The PDK used here is IHP SG13G2 with a modified .lib file: the timing, capacitance and power values were changed, while the .lef, .gds and wire RC files are unchanged. All results below are for the modified .lib, and differ from what the original PDK gives.

==> src/rtl/imem_dmem_arbiter.sv <==
// Arbiter sharing one single-port unified memory between the fetch port and
// the load/store port. One transaction is in flight at a time. Data normally
// wins, but an instruction request that has waited through STARVE_MAX
// consecutive data grants takes the next grant.
module imem_dmem_arbiter #(
  parameter int unsigned ADDR_W     = 32,
  parameter int unsigned DATA_W     = 32,
  parameter int unsigned STARVE_MAX = 4
) (
  input  logic              clk,
  input  logic              rst,
  // instruction-fetch port
  input  logic              inst_req,
  input  logic [ADDR_W-1:0] inst_addr,
  output logic [DATA_W-1:0] inst_rdata,
  output logic              inst_valid,
  output logic              inst_stall,
  // load/store port
  input  logic              data_req,
  input  logic              data_we,
  input  logic [ADDR_W-1:0] data_addr,
  input  logic [DATA_W-1:0] data_wdata,
  output logic [DATA_W-1:0] data_rdata,
  output logic              data_valid,
  output logic              data_stall,
  // memory side
  output logic              mem_req,
  output logic              mem_we,
  output logic [ADDR_W-1:0] mem_addr,
  output logic [DATA_W-1:0] mem_wdata,
  input  logic              mem_ack,
  input  logic [DATA_W-1:0] mem_rdata
);

  localparam int unsigned CNT_W = $clog2(STARVE_MAX + 1);
  localparam logic [CNT_W-1:0] STARVE_LIM = CNT_W'(STARVE_MAX);

  typedef enum logic [1:0] {
    IDLE    = 2'd0,
    SERVE_I = 2'd1,
    SERVE_D = 2'd2
  } state_t;

  state_t            r_state;
  logic              r_mem_req;
  logic              r_mem_we;
  logic [ADDR_W-1:0] r_mem_addr;
  logic [DATA_W-1:0] r_mem_wdata;
  logic [DATA_W-1:0] r_inst_rdata;
  logic [DATA_W-1:0] r_data_rdata;
  logic              r_inst_valid;
  logic              r_data_valid;
  logic [CNT_W-1:0]  r_starve_cnt;

  state_t            w_state_nxt;
  logic              w_mem_req_nxt;
  logic              w_mem_we_nxt;
  logic [ADDR_W-1:0] w_mem_addr_nxt;
  logic [DATA_W-1:0] w_mem_wdata_nxt;
  logic [DATA_W-1:0] w_inst_rdata_nxt;
  logic [DATA_W-1:0] w_data_rdata_nxt;
  logic              w_inst_valid_nxt;
  logic              w_data_valid_nxt;
  logic [CNT_W-1:0]  w_starve_cnt_nxt;
  logic              w_grant_d;
  logic              w_grant_i;

  // Grant decision: data first unless the fetch port has been starved.
  always_comb begin
    w_grant_d = data_req && (!inst_req || (r_starve_cnt < STARVE_LIM));
    w_grant_i = !w_grant_d && inst_req;
  end

  // Next-state and next-output logic; mem_* hold while a transaction is open.
  always_comb begin
    w_state_nxt      = r_state;
    w_mem_req_nxt    = r_mem_req;
    w_mem_we_nxt     = r_mem_we;
    w_mem_addr_nxt   = r_mem_addr;
    w_mem_wdata_nxt  = r_mem_wdata;
    w_inst_rdata_nxt = r_inst_rdata;
    w_data_rdata_nxt = r_data_rdata;
    w_inst_valid_nxt = 1'b0;
    w_data_valid_nxt = 1'b0;
    w_starve_cnt_nxt = r_starve_cnt;

    unique case (r_state)
      IDLE: begin
        if (w_grant_d) begin
          w_state_nxt     = SERVE_D;
          w_mem_req_nxt   = 1'b1;
          w_mem_we_nxt    = data_we;
          w_mem_addr_nxt  = data_addr;
          w_mem_wdata_nxt = data_wdata;
          if (inst_req) begin
            if (r_starve_cnt < STARVE_LIM) begin
              w_starve_cnt_nxt = r_starve_cnt + CNT_W'(1);
            end
          end else begin
            w_starve_cnt_nxt = '0;
          end
        end else if (w_grant_i) begin
          w_state_nxt      = SERVE_I;
          w_mem_req_nxt    = 1'b1;
          w_mem_we_nxt     = 1'b0;
          w_mem_addr_nxt   = inst_addr;
          w_mem_wdata_nxt  = '0;
          w_starve_cnt_nxt = '0;
        end
      end

      SERVE_I: begin
        if (mem_ack) begin
          w_state_nxt      = IDLE;
          w_mem_req_nxt    = 1'b0;
          w_inst_valid_nxt = 1'b1;
          w_inst_rdata_nxt = mem_rdata;
        end
      end

      SERVE_D: begin
        if (mem_ack) begin
          w_state_nxt      = IDLE;
          w_mem_req_nxt    = 1'b0;
          w_data_valid_nxt = 1'b1;
          if (!r_mem_we) begin
            w_data_rdata_nxt = mem_rdata;
          end
        end
      end

      default: begin
        w_state_nxt   = IDLE;
        w_mem_req_nxt = 1'b0;
      end
    endcase
  end

  // State and registered outputs; reset abandons any open transaction.
  always_ff @(posedge clk or posedge rst) begin
    if (rst) begin
      r_state      <= IDLE;
      r_mem_req    <= 1'b0;
      r_mem_we     <= 1'b0;
      r_mem_addr   <= '0;
      r_mem_wdata  <= '0;
      r_inst_rdata <= '0;
      r_data_rdata <= '0;
      r_inst_valid <= 1'b0;
      r_data_valid <= 1'b0;
      r_starve_cnt <= '0;
    end else begin
      r_state      <= w_state_nxt;
      r_mem_req    <= w_mem_req_nxt;
      r_mem_we     <= w_mem_we_nxt;
      r_mem_addr   <= w_mem_addr_nxt;
      r_mem_wdata  <= w_mem_wdata_nxt;
      r_inst_rdata <= w_inst_rdata_nxt;
      r_data_rdata <= w_data_rdata_nxt;
      r_inst_valid <= w_inst_valid_nxt;
      r_data_valid <= w_data_valid_nxt;
      r_starve_cnt <= w_starve_cnt_nxt;
    end
  end

  assign mem_req    = r_mem_req;
  assign mem_we     = r_mem_we;
  assign mem_addr   = r_mem_addr;
  assign mem_wdata  = r_mem_wdata;
  assign inst_rdata = r_inst_rdata;
  assign data_rdata = r_data_rdata;
  assign inst_valid = r_inst_valid;
  assign data_valid = r_data_valid;

  // Stalls release in the same cycle the completion pulse is seen.
  assign inst_stall = inst_req & ~r_inst_valid;
  assign data_stall = data_req & ~r_data_valid;

endmodule

==> config.mk <==
export PLATFORM = ihp-sg13g2
export DESIGN_NAME = imem_dmem_arbiter
export DESIGN_NICKNAME = d
export VERILOG_FILES = /design/src/rtl/imem_dmem_arbiter.sv
export SDC_FILE = /design/constraint.sdc
export NUM_CORES = 1
export LEC_CHECK = 0
export BUFFER_PORTS_ARGS = -buffer_cell sg13g2_buf_2
export CAP_MARGIN = 0
export CORE_MARGIN = 20
export CORE_UTILIZATION = 49
export CTS_CLUSTER_DIAMETER = 40
export DETAILED_ROUTE_END_ITERATION = 10
export LIB_FILES = /design/modified/sg13g2_stdcell_typ_1p20V_25C.lib
export PLACE_DENSITY = 0.79
export SLEW_MARGIN = 20
export SYNTH_ARGS = -nofsm -noshare
export SYNTH_HDL_FRONTEND = slang
export SYNTH_SLANG_ARGS = --single-unit
==> constraint.sdc <==
create_clock -name clk -period 4.8 [get_ports clk]
set_input_delay 0.48 -clock clk [delete_from_list [all_inputs] [get_ports clk]]
set_output_delay 0.48 -clock clk [all_outputs]
set_load 0.05 [all_outputs]
==> ihp-sg13g2_excerpts/config.mk <==
# Excerpt of ihp-sg13g2/config.mk
# The design's config.mk overrides what is set with ?=.
export DONT_USE_CELLS += \
sg13g2_lgcp_1 \
sg13g2_sighold \
sg13g2_slgcp_1 \
sg13g2_dfrbp_2
export CORE_MARGIN ?= 17.5
export PLACE_DENSITY ?= 0.65
export MIN_ROUTING_LAYER    ?= Metal2
export MAX_ROUTING_LAYER    ?= Metal5
==> ihp-sg13g2_excerpts/tech.lef <==
# Excerpt of ihp-sg13g2/lef/sg13g2_tech.lef
LAYER Metal2
  TYPE ROUTING ;
  DIRECTION VERTICAL ;
  PITCH 0.48 ;
  WIDTH 0.20 ;
END Metal2
LAYER Metal3
  TYPE ROUTING ;
  DIRECTION HORIZONTAL ;
  PITCH 0.42 ;
  WIDTH 0.20 ;
END Metal3
LAYER Metal4
  TYPE ROUTING ;
  DIRECTION VERTICAL ;
  PITCH 0.48 ;
  WIDTH 0.20 ;
END Metal4
LAYER Metal5
  TYPE ROUTING ;
  DIRECTION HORIZONTAL ;
  PITCH 0.42 ;
  WIDTH 0.20 ;
END Metal5
# Excerpt of ihp-sg13g2/lef/sg13g2_stdcell.lef
SITE CoreSite
  CLASS CORE ;
  SIZE 0.48 BY 3.78 ;
END CoreSite
==> ihp-sg13g2_excerpts/setRC.tcl <==
# Excerpt of ihp-sg13g2/setRC.tcl
# Resistance in kohm and capacitance in pF, per um of wire. Final timing uses extracted values instead.
set_layer_rc -layer Metal2 -resistance 2.53519E-03 -capacitance 1.69121E-04
set_layer_rc -layer Metal3 -resistance 1.54329E-03 -capacitance 1.82832E-04
set_layer_rc -layer Metal4 -resistance 6.31424E-04 -capacitance 1.66454E-04
set_layer_rc -layer Metal5 -resistance 6.84051E-04 -capacitance 8.57431E-05
set_wire_rc -signal -resistance 2.07259E-03 -capacitance 1.73072E-04
set_wire_rc -clock -resistance 2.48603E-03 -capacitance 1.44812E-04
==> ihp-sg13g2_excerpts/modified/cells.lib <==
/* Modified .lib (not the original IHP SG13G2 values) */
/* An excerpt, not the whole library; the values are the modified ones that the flow read. Cells:
   for some kinds of gate, the type with the most total area after synthesis of the first run. It
   also covers part of the worst setup path after layout of the first run. Some of that path's arcs
   have their delay table, with only the index points near the path's slews and loads. Further
   tables are examples, with their first few index points only. Everything else is left out. */
/* /design/modified/sg13g2_stdcell_typ_1p20V_25C.lib (modified) */
library (sg13g2_stdcell_typ_1p20V_25C) {
  delay_model : table_lookup;
  capacitive_load_unit (1,pf);
  leakage_power_unit : "1pW";
  time_unit : "1ns";
  voltage_unit : "1V";
  input_threshold_pct_fall : 50;
  input_threshold_pct_rise : 50;
  nom_voltage : 1.2;
  output_threshold_pct_fall : 50;
  output_threshold_pct_rise : 50;
  slew_lower_threshold_pct_fall : 20;
  slew_lower_threshold_pct_rise : 20;
  slew_upper_threshold_pct_fall : 80;
  slew_upper_threshold_pct_rise : 80;
  power_lut_template (POWER_7x7ds1) {
    variable_1 : input_transition_time;
    variable_2 : total_output_net_capacitance;
  }
  lu_table_template (TIMING_DELAY_7x7ds1) {
    variable_1 : input_net_transition;
    variable_2 : total_output_net_capacitance;
  }
  power_lut_template (passive_POWER_7x1ds1) {
    variable_1 : input_transition_time;
  }
  cell (sg13g2_a21o_1) {
    area : 12.7008;
    cell_leakage_power : 94.9776;
    pin (X) {
      direction : "output";
      function : "((A1*A2)+B1)";
      timing () {
        related_pin : "A1";
        timing_sense : positive_unate;
        timing_type : combinational;
        cell_rise (TIMING_DELAY_7x7ds1) {
          index_1 ("0.0186, 0.0966");
          index_2 ("0.001, 0.0234, 0.039");
          values ( \
            "0.11873, 0.222646, 0.287345", \
            "0.171465, 0.275565, 0.340233" \
          );
        }
      }
    }
    pin (A1) {
      direction : "input";
      capacitance : 0.00298934;
    }
    pin (A2) {
      direction : "input";
      capacitance : 0.00308807;
    }
    pin (B1) {
      direction : "input";
      capacitance : 0.00289479;
    }
  }
  cell (sg13g2_buf_1) {
    area : 7.2576;
    pin (X) {
      direction : "output";
      function : "A";
      timing () {
        related_pin : "A";
        timing_sense : positive_unate;
        timing_type : combinational;
        cell_rise (TIMING_DELAY_7x7ds1) {
          index_1 ("0.174, 0.3294, 0.6408");
          index_2 ("0.0234, 0.039, 0.0648, 0.108");
          values ( \
            "0.288617, 0.36224, 0.483812, 0.686904", \
            "0.34257, 0.416054, 0.537077, 0.739931", \
            "0.420824, 0.493678, 0.614547, 0.816647" \
          );
        }
      }
    }
    pin (A) {
      direction : "input";
      capacitance : 0.00226339;
    }
  }
  cell (sg13g2_buf_2) {
    area : 9.072;
    cell_leakage_power : 76.2489;
    pin (X) {
      direction : "output";
      function : "A";
    }
    pin (A) {
      direction : "input";
      capacitance : 0.00261926;
    }
  }
  cell (sg13g2_dfrbpq_1) {
    area : 48.9888;
    cell_leakage_power : 316.52;
    pin (Q) {
      direction : "output";
      function : "IQ";
      timing () {
        related_pin : "CLK";
        timing_sense : non_unate;
        timing_type : rising_edge;
        cell_fall (TIMING_DELAY_7x7ds1) {
          index_1 ("0.0186, 0.0966, 0.174");
          index_2 ("0.0234, 0.039, 0.0648");
          values ( \
            "0.253033, 0.294915, 0.364039", \
            "0.298692, 0.34074, 0.409828", \
            "0.329249, 0.371251, 0.440318" \
          );
        }
      }
    }
    pin (CLK) {
      direction : "input";
      capacitance : 0.00307434;
      internal_power () {
        rise_power (passive_POWER_7x1ds1) {
          index_1 ("0.0186, 0.0966, 0.174");
          values ( \
            "0.00607574, 0.00586328, 0.00587779" \
          );
        }
      }
    }
    pin (D) {
      direction : "input";
      capacitance : 0.00157578;
    }
    pin (RESET_B) {
      direction : "input";
      capacitance : 0.00564619;
    }
    ff (IQ,IQN) {
      clear : "RESET_B'";
      clocked_on : "CLK";
      next_state : "D";
    }
  }
  cell (sg13g2_inv_1) {
    area : 5.4432;
    cell_leakage_power : 44.7323;
    pin (Y) {
      direction : "output";
      function : "!(A)";
      timing () {
        related_pin : "A";
        timing_sense : negative_unate;
        timing_type : combinational;
        cell_rise (TIMING_DELAY_7x7ds1) {
          index_1 ("0.0186, 0.0966, 0.174");
          index_2 ("0.001, 0.0234");
          values ( \
            "0.0211816, 0.0874438", \
            "0.0410284, 0.1312", \
            "0.0509431, 0.165861" \
          );
        }
      }
    }
    pin (A) {
      direction : "input";
      capacitance : 0.00278143;
    }
  }
  cell (sg13g2_mux2_1) {
    area : 18.144;
    cell_leakage_power : 108.389;
    pin (X) {
      direction : "output";
      function : "(!S*A0)+(S*A1)";
      timing () {
        related_pin : "A0";
        timing_sense : positive_unate;
        timing_type : combinational;
        cell_rise (TIMING_DELAY_7x7ds1) {
          index_1 ("0.0186, 0.0966, 0.174");
          index_2 ("0.001, 0.0234, 0.039");
          values ( \
            "0.13764, 0.260673, 0.338008", \
            "0.199511, 0.323124, 0.400627", \
            "0.241614, 0.366783, 0.444535" \
          );
        }
      }
      internal_power () {
        related_pin : "S";
        rise_power (POWER_7x7ds1) {
          index_1 ("0.0186, 0.0966, 0.174");
          index_2 ("0.001, 0.0234, 0.039");
          values ( \
            "0.00735218, 0.00766047, 0.00768274", \
            "0.0072782, 0.00757085, 0.00761816", \
            "0.00725293, 0.00748823, 0.00753813" \
          );
        }
      }
    }
    pin (A0) {
      direction : "input";
      capacitance : 0.00283616;
    }
    pin (A1) {
      direction : "input";
      capacitance : 0.0029423;
    }
    pin (S) {
      direction : "input";
      capacitance : 0.00515132;
    }
  }
  cell (sg13g2_nand3_1) {
    area : 9.072;
    pin (Y) {
      direction : "output";
      function : "!(A*B*C)";
      timing () {
        related_pin : "B";
        timing_sense : negative_unate;
        timing_type : combinational;
        cell_rise (TIMING_DELAY_7x7ds1) {
          index_1 ("0.174, 0.3294");
          index_2 ("0.001, 0.0234");
          values ( \
            "0.112523, 0.267392", \
            "0.143369, 0.353069" \
          );
        }
      }
    }
    pin (A) {
      direction : "input";
      capacitance : 0.00362851;
    }
    pin (B) {
      direction : "input";
      capacitance : 0.00379196;
    }
    pin (C) {
      direction : "input";
      capacitance : 0.00375375;
    }
  }
  cell (sg13g2_nand4_1) {
    area : 10.8864;
    cell_leakage_power : 33.8816;
    pin (Y) {
      direction : "output";
      function : "!(A*B*C*D)";
      timing () {
        related_pin : "C";
        timing_sense : negative_unate;
        timing_type : combinational;
        cell_fall (TIMING_DELAY_7x7ds1) {
          index_1 ("0.174, 0.3294");
          index_2 ("0.001, 0.0234");
          values ( \
            "0.19151, 0.488545", \
            "0.23281, 0.561586" \
          );
        }
      }
    }
    pin (A) {
      direction : "input";
      capacitance : 0.0036175;
    }
    pin (B) {
      direction : "input";
      capacitance : 0.00379303;
    }
    pin (C) {
      direction : "input";
      capacitance : 0.00381663;
    }
    pin (D) {
      direction : "input";
      capacitance : 0.00377917;
    }
  }
  cell (sg13g2_nor2_1) {
    area : 7.2576;
    pin (Y) {
      direction : "output";
      function : "!(A+B)";
      timing () {
        related_pin : "A";
        timing_sense : negative_unate;
        timing_type : combinational;
        cell_rise (TIMING_DELAY_7x7ds1) {
          index_1 ("0.0186, 0.0966");
          index_2 ("0.0234, 0.039, 0.0648");
          values ( \
            "0.255917, 0.38879, 0.608101", \
            "0.301979, 0.435299, 0.655498" \
          );
        }
      }
    }
    pin (A) {
      direction : "input";
      capacitance : 0.00343597;
    }
    pin (B) {
      direction : "input";
      capacitance : 0.00329854;
    }
  }
  cell (sg13g2_nor2b_1) {
    area : 9.072;
    cell_leakage_power : 96.3909;
    pin (Y) {
      direction : "output";
      function : "!(A+!B_N)";
    }
    pin (A) {
      direction : "input";
      capacitance : 0.00330353;
    }
    pin (B_N) {
      direction : "input";
      capacitance : 0.0025605;
    }
  }
  cell (sg13g2_o21ai_1) {
    area : 9.072;
    cell_leakage_power : 58.2544;
    pin (Y) {
      direction : "output";
      function : "!((A1+A2)*B1)";
      timing () {
        related_pin : "A1";
        timing_sense : negative_unate;
        timing_type : combinational;
        cell_rise (TIMING_DELAY_7x7ds1) {
          index_1 ("0.0186, 0.0966, 0.174");
          index_2 ("0.001, 0.0234");
          values ( \
            "0.0895676, 0.29966", \
            "0.127767, 0.343083", \
            "0.152605, 0.380245" \
          );
        }
      }
      internal_power () {
        related_pin : "B1";
        rise_power (POWER_7x7ds1) {
          index_1 ("0.0186, 0.0966");
          index_2 ("0.001, 0.0234, 0.039");
          values ( \
            "0.00148448, 0.00193465, 0.00192797", \
            "0.00135005, 0.00172776, 0.00176192" \
          );
        }
      }
    }
    pin (A1) {
      direction : "input";
      capacitance : 0.00374242;
    }
    pin (A2) {
      direction : "input";
      capacitance : 0.00370807;
    }
    pin (B1) {
      direction : "input";
      capacitance : 0.00356269;
    }
  }
  cell (sg13g2_or2_2) {
    area : 10.8864;
    cell_leakage_power : 90.7843;
    pin (X) {
      direction : "output";
      function : "(A+B)";
      timing () {
        related_pin : "A";
        timing_sense : positive_unate;
        timing_type : combinational;
        cell_rise (TIMING_DELAY_7x7ds1) {
          index_1 ("0.0186, 0.0966, 0.174");
          index_2 ("0.001, 0.0468, 0.078");
          values ( \
            "0.0985346, 0.204517, 0.269125", \
            "0.160021, 0.26714, 0.331723", \
            "0.202023, 0.312314, 0.37679" \
          );
        }
      }
    }
    pin (A) {
      direction : "input";
      capacitance : 0.00238241;
    }
    pin (B) {
      direction : "input";
      capacitance : 0.00221512;
    }
  }
}
Results with the modified .lib:
Cells and area after synthesis of the first run, for the excerpt's cell types
{"cell": "dfrbpq_1", "count": 137, "area_um2": 6711.5}
{"cell": "mux2_1", "count": 62, "area_um2": 1124.9}
{"cell": "o21ai_1", "count": 105, "area_um2": 952.6}
{"cell": "nand4_1", "count": 66, "area_um2": 718.5}
{"cell": "nand3_1", "count": 36, "area_um2": 326.6}
{"cell": "inv_1", "count": 38, "area_um2": 206.8}
{"cell": "buf_2", "count": 20, "area_um2": 181.4}
{"cell": "buf_1", "count": 14, "area_um2": 101.6}
{"cell": "nor2b_1", "count": 4, "area_um2": 36.3}
{"cell": "nor2_1", "count": 3, "area_um2": 21.8}
{"cell": "or2_2", "count": 2, "area_um2": 21.8}
{"cell": "a21o_1", "count": 1, "area_um2": 12.7}
{"cell": "other types (9)", "count": 27, "area_um2": 410.0}
{"cell": "total", "count": 515, "area_um2": 10826.5}

Cell delays on the worst setup path of the routed design of the first run
Loads are pin plus wire capacitance. Wire resistance can move a delay away from a plain table lookup.
{"block": "layout_path_start", "kind": "reg-to-reg", "launch_clk_at_ns": 0.6713}
{"cell": "dfrbpq_1", "pins": "CLK -> Q", "edges": "rise -> fall", "wire_delay_in_ns": 0.0000, "input_slew_ns": 0.0418, "load_pF": 0.0236, "arc_delay_ns": 0.2672}
{"cell": "nor2_1", "pins": "A -> Y", "edges": "fall -> rise", "wire_delay_in_ns": 0.0002, "input_slew_ns": 0.0947, "load_pF": 0.0402, "arc_delay_ns": 0.4435}
{"cell": "buf_1", "pins": "A -> X", "edges": "rise -> rise", "wire_delay_in_ns": 0.0008, "input_slew_ns": 0.5015, "load_pF": 0.0314, "arc_delay_ns": 0.4231}
{"cell": "buf_1", "pins": "A -> X", "edges": "rise -> rise", "wire_delay_in_ns": 0.0003, "input_slew_ns": 0.2303, "load_pF": 0.0392, "arc_delay_ns": 0.3821}
{"cell": "buf_1", "pins": "A -> X", "edges": "rise -> rise", "wire_delay_in_ns": 0.0005, "input_slew_ns": 0.2793, "load_pF": 0.0398, "arc_delay_ns": 0.4025}
{"cell": "buf_1", "pins": "A -> X", "edges": "rise -> rise", "wire_delay_in_ns": 0.0003, "input_slew_ns": 0.2842, "load_pF": 0.0423, "arc_delay_ns": 0.4156}
{"cell": "nand4_1", "pins": "C -> Y", "edges": "rise -> fall", "wire_delay_in_ns": 0.0005, "input_slew_ns": 0.3008, "load_pF": 0.0074, "arc_delay_ns": 0.3177}
{"cell": "nand3_1", "pins": "B -> Y", "edges": "fall -> rise", "wire_delay_in_ns": 0.0001, "input_slew_ns": 0.2367, "load_pF": 0.0023, "arc_delay_ns": 0.1355}
{"block": "layout_path_end", "arrival_ns": 3.4612, "t_required_ns": 5.3116, "setup_slack_ns": 1.8504}

Results with the modified .lib:
==> impl_metrics.ini, run 1 <==
[power]
leakage_nw = 248.9
power_density_mw_per_mm2 = 295.3
vdd_drop_max_mv = 2.658

[min_path]
min-delay-start = data_wdata[16]
whs_path_depth = 3
min_path_type = in -> reg
hold_end = mem_wdata[16]

[clocking]
post-cts-setup-buffer-count = 0
cts_root_buf = buf_8
cts_tree = built
cts.sinks = 137
clk_latency_ns = 0.68
cts_repair_resize_count = 0
cts_hold_buf = 0
cts_buffers = 49
cts_max_level = 5
cts_buffer_depth = 3
cts.clk_slew.worst_paths_ns = 0.05

[final_layout]
syn_to_final_growth_pct = 37.37
postLayoutCoreUtil_pct = 69.81
antenna_cells = 0
nNetsFinal = 1004
seqCellArea_mm2 = 0.006711
multi_input_area_mm2 = 0.003348
fillCellCount = 927
drive_above_1_share_pct = 36.72

[route]
drcViolationCount = 0
vias = 5327
wl_per_cell_um = 32.57
viasPerCell = 6.074
drtIter0Drc = 334
drt-pass1-iter-count = 4
wl_mm = 28.57
ant_nets = 0

[critical_path]
path_common_cell = buf_1
max_stage_delay_ns = 0.44
r2r_end = mem_addr[21]
cp.arrival_ns = 3.46
worstSetupPathType = reg -> reg
crit_path_max_fanout = 8
start_kind = register
cp_data_required_time_ns = 5.31
rr_worst_depth = 7
reg2reg_setup_slack_ns = 1.85
path_cells = nor2_1 -> buf_1 -> buf_1 -> buf_1 -> buf_1 -> nand4_1 -> nand3_1
critPathSlowestCell = nor2_1
r2r_start = r_state[1]
setup.worst_path.end_class = register

[sta]
whs_ns = 0.04732
setup_tns_ns = 0
fmax_mhz = 339.0
min_period_ns = 2.950
fanout_violations = 1
finalSetupViolations = 0
worstMarginPinSlew_ns = 0.5259
drv_slew = 0
skew_ns = 0.01389
fin_crit_sh_pct = 61.45
hold_viol = 0
slew_headroom_pct = 79.03
grt_setup_unrepaired = false

[floorplan]
die_area_mm2 = 0.03559
boundaryPins = 268
die_width_um = 188.6
core-area_mm2 = 0.02130
rows = 38
num_tap_cells = 0
start_util_pct = 50.82
dieHeight_um = 188.6

[run]
drv_cap = 0

[status]
failed_checks = fanout limit
status = finished, violations left

[synth]
syn_area_mm2 = 0.01083
avgSynthCellArea_um2 = 21.02
ys_warn_count = 1
yosysSeqAreaShare_pct = 61.99
ys_top_cells_by_area = dfrbpq_1, mux2_1, o21ai_1
yosys_register_bits = 137
yosys.area.top_type = dfrbpq_1
syn_inst = 515
synth_nets = 649
yosysUniqueCellTypes = 21
synth_top_area_share_pct = 61.99

[place]
dp_hpwl_mm = 23.01
place.port_buffers = 267
gp_congestion = 0.6269

[grt]
grt_pass1_vias = 5817
grt_pass1_wl_mm = 42.65
grt_usage_pct = 10.51
antenna_found_initial = 0
gr-total-overflow = 0
grt_max_degree = 17
## power breakdown
group	switching, W	internal, W
sequential	0.000222	0.00125
combinational	0.00136	0.000442
clock	0.000425	0.000693
## area by class of cell
cell class / count / area share [%]
inverters: 38 / 1.391
clock inverters: 9 / 0.3294
clock buffers: 49 / 10.11
multi-input cells: 290 / 22.51
flip-flops and latches: 137 / 45.13
repair buffers: 354 / 20.53
## through the flow
step	power, W	setup WS, ns	cell area [µm²]	instances
2_1_floorplan	0.002734	1.307	10830	515
3_3_place_gp	0.003232	2.108	13320	819
3_5_place_dp	0.003277	1.895	13320	819
4_1_cts	0.004409	1.897	14870	877
5_1_grt	0.004595	1.635	14870	877
6_report	0.004392	1.850	14870	877
## worst max-delay path: cells and delay by family (launching register included)
kind,cells,cell delay [ns]
flip-flops,1,0.27
AND/OR/NAND/NOR,3,0.90
buffers and inverters,4,1.62
## registers in the layout, summed over array words and instances, names as in the netlist
name	count
data_rdata	32
inst_rdata	32
mem_addr	32
mem_wdata	32
r_starve_cnt	3
r_state	2
data_valid	1
inst_valid	1
mem_req	1
mem_we	1
## placed cells by master, fill, tap and decap left out, drive strengths merged
cell type	n
buf	403
nor2	3
nand4	66
nor2b	4
a22oi	1
nand2	2
or2	3
nand3	36
inv	47
dfrbpq	137
mux2	64
nor3	1
o21ai	105
nand2b	4
a21o	1
## worst max-delay path by stage
stage	startpoint	endpoint	slack [ns]	depth (start not counted)
6_report	r_state[1]	mem_addr[21]	1.85	7
5_1_grt	r_state[0]	mem_addr[21]	1.64	7
4_1_cts	r_state[1]	mem_addr[21]	1.90	7
3_5_place_dp	r_state[0]	mem_addr[21]	1.90	7
3_3_place_gp	r_state[1]	mem_addr[20]	2.11	7
2_1_floorplan	rst	data_rdata[0]	1.31	1
## metal layers
layer   track usage [%]  vias to the layer above  wire, µm
Metal1                -                     2676         -
Metal2            23.44                     2552     13490
Metal3            19.02                       99     14640
Metal4                0                        0       426
Metal5                0                        -         0
## synthesized netlist by cell type, drive strengths merged
cell type,n
a21o,1
a22oi,1
buf,50
dfrbpq,137
inv,38
mux2,64
nand2,2
nand2b,4
nand3,36
nand4,66
nor2,3
nor2b,4
nor3,1
o21ai,105
or2,3
## cells by family (layout without fill, tap and decap cells)
logic type	count (synthesis)	count (layout)	share of synthesized area [%]
and+or+nand+nor	119	119	11.14
muxes	64	64	10.76
DFF	137	137	61.99
AOI/OAI and AO/OA	107	107	9.016
buffers and inverters	88	450	7.089
(Power assumes the default switching activity.)
==> run 2, diff against run 1 <==
--- a/config.mk
+++ b/config.mk
@@ -5,10 +5,11 @@
 export SDC_FILE = /design/constraint.sdc
 export NUM_CORES = 1
 export LEC_CHECK = 0
+export ABC_AREA = 1
 export BUFFER_PORTS_ARGS = -buffer_cell sg13g2_buf_2
 export CAP_MARGIN = 0
 export CORE_MARGIN = 20
-export CORE_UTILIZATION = 49
+export CORE_UTILIZATION = 50
 export CTS_CLUSTER_DIAMETER = 40
 export DETAILED_ROUTE_END_ITERATION = 10
 export LIB_FILES = /design/modified/sg13g2_stdcell_typ_1p20V_25C.lib
==> constraint.sdc (replaced) <==
create_clock -name clk -period 3 [get_ports clk]
set_input_delay 0.3 -clock clk [delete_from_list [all_inputs] [get_ports clk]]
set_output_delay 0.3 -clock clk [all_outputs]
set_load 0.05 [all_outputs]
Results with the modified .lib:
==> impl_metrics.ini, run 2 <==
[synth]
synth_top_area_share_pct = 60.26
ys_warn_count = 1
syn_inst = 696
synthSimpleGateAreaFrac_pct = 19.44
synth_xor_area_share_pct = 0.1303
yosys_register_bits = 137
synth_top_flop_cell = dfrbpq_1
synth_nets = 830
yosysUniqueCellTypes = 20
synth_comb_area_leader = simple AND/OR/NAND/NOR gates
syn_area_mm2 = 0.01114
avgSynthCellArea_um2 = 16.00
yosysMostFrequentCell = dfrbpq_1
synth_compound_area_share_pct = 8.406
yosys.area.top_type = dfrbpq_1
yosysSeqAreaShare_pct = 60.26
yosys-top-cells-count = dfrbpq_1, inv_1, nand2_1, nor2_1, nand3_1
synth_mux_area_share_pct = 0
ys_top_cells_by_area = dfrbpq_1, nand2_1, inv_1

[final_layout]
fin_area_mm2 = 0.01634
seqCellArea_mm2 = 0.006711
syn_to_final_growth_pct = 46.68
drive_above_1_share_pct = 29.20
nNetsFinal = 1264
antenna_cells = 0
final_cell_mix = buf_2, inv_1, dfrbpq_1, nand2_1, buf_1
instances_no_fill = 1137
final_common_cell = buf_2
fillCellCount = 848
multi_input_area_mm2 = 0.003115

[route]
vias = 6075
drtIter0Drc = 350
viasPerCell = 5.343
ant_nets = 0
drcViolationCount = 0
wl_mm = 30.50
wl_per_cell_um = 26.82
drt-pass1-iter-count = 4

[critical_path]
cp_data_required_time_ns = 3.50
cp.arrival_ns = 2.73
setup.worst_path.end_class = register
crit_path_max_fanout = 8
worstSetupPathType = in -> reg
start_kind = input pin
crit_start = mem_ack
r2r_start = r_state[1]

[floorplan]
rows = 38
core-area_mm2 = 0.02137
die_width_um = 189.2
start_util_pct = 52.11
boundaryPins = 268
dieHeight_um = 189.2
num_tap_cells = 0
die_area_mm2 = 0.03581

[place]
place.port_buffers = 267
gp_congestion = 0.6190
dpl-instance-area_mm2 = 0.01369
dp_hpwl_mm = 22.37
dp_slack_ns = 0.7804
placedCellCount = 1012

[sta]
postLayoutSetupSlackWorst_ns = 0.7716
grt_setup_unrepaired = false
worstMarginPinSlew_ns = 0.5378
drv_slew = 0
fanout_violations = 1
fmax_mhz = 448.7
min_period_ns = 2.228
setup_tns_ns = 0
fin_crit_sh_pct = 74.28
slew_headroom_pct = 78.55
finalSetupViolations = 0
skew_ns = 0.006320
hold_viol = 0

[power]
leakage_nw = 224.5
power_density_mw_per_mm2 = 446.6
vdd_drop_max_mv = 5.403

[clocking]
clk_latency_ns = 0.68
cts_tree = built
cts_buffers = 49
cts_buffer_depth = 3
cts_max_level = 5
cts_root_buf = buf_8
cts_repair_resize_count = 0
cts.sinks = 137
cts.clk_slew.worst_paths_ns = 0.05

[grt]
antenna_found_initial = 0
grt_pass1_vias = 6255
grt_pass1_wl_mm = 45.07
gr-total-overflow = 0
grt_usage_pct = 11.10
grt_max_degree = 17

[min_path]
min-delay-start = inst_addr[8]
min_path_type = in -> reg

[status]
status = finished, violations left
failed_checks = fanout limit

[run]
drv_cap = 0
==> run 2: cell count changes after synthesis, moves of 65 or more <==
cell	before	now
inv_1	38	136
a21oi_1	0	65
nand4_1	66	0
o21ai_1	105	37
nand2_1	2	134
nor2_1	3	70
==> run 2: per-stage QoR <==
stage	utilization [%]	hold slack, ns	total power (W)
2_1_floorplan	-	0.3599	0.004549
3_3_place_gp	64.04	0.3773	0.005371
3_5_place_dp	64.04	0.3824	0.005443
4_1_cts	76.43	0.004560	0.007293
5_1_grt	76.43	0.02402	0.007658
6_report	76.43	0.03443	0.007296
==> run 2: repair_timing <==
action / CTS / global route
setup buffers: 0 / 0
hold endpoints to repair: 104 / 0
hold buffers: 67 / 0
==> run 2: critical path: stages <==
cell and delay, ns:
dlygate4sd3_1 0.60, buf_2 0.21, nand3_1 0.20, nor2_1 0.50
buf_2 0.40, buf_1 0.28, nor2_1 0.12, a21oi_1 0.12
==> run 2: kinds of logic after synthesis <==
logic type / count (synthesis)
compound gates: 103
xor+xnor: 1
buf+inv: 177
flops: 137
simple gates: 278
==> run 2: area by class of cell <==
class / count / area share [%]
clock buffers: 49 / 9.208
clock inverters: 9 / 0.2999
inverters: 139 / 4.698
multi-input cells: 382 / 19.07
flip-flops and latches: 137 / 41.09
repair buffers: 421 / 25.64
==> run 2: metal layers <==
| metal | routed length, µm | vias up | GRT usage, % |
|---|---|---|---|
| Metal3 | 13950 | 139 | 17.88 |
| Metal4 | 856 | 0 | 0.08675 |
| Metal5 | 0 | - | 0 |
| Metal1 | - | 3120 | - |
| Metal2 | 15690 | 2816 | 27.51 |
==> run 2: final timing paths <==
path	endpoint	slack (ns)	cells past startpoint
worst max-delay path	data_rdata[25]	0.77	8
worst min-delay path	mem_addr[8]	0.03	5
worst max register to register	mem_addr[31]	0.86	7
worst min register to register	mem_wdata[9]	0.40	2
max in group asynchronous	mem_wdata[9]	1.30	5
min in group asynchronous	mem_wdata[25]	0.64	3
==> run 2: power breakdown <==
part / switching (W) / total, W / internal, W
Combinational: 0.00243 / 0.00315 / 0.000715
Clock: 0.000677 / 0.00179 / 0.00111
Sequential: 0.000346 / 0.00236 / 0.00202
Total: 0.00345 / 0.00730 / 0.00384
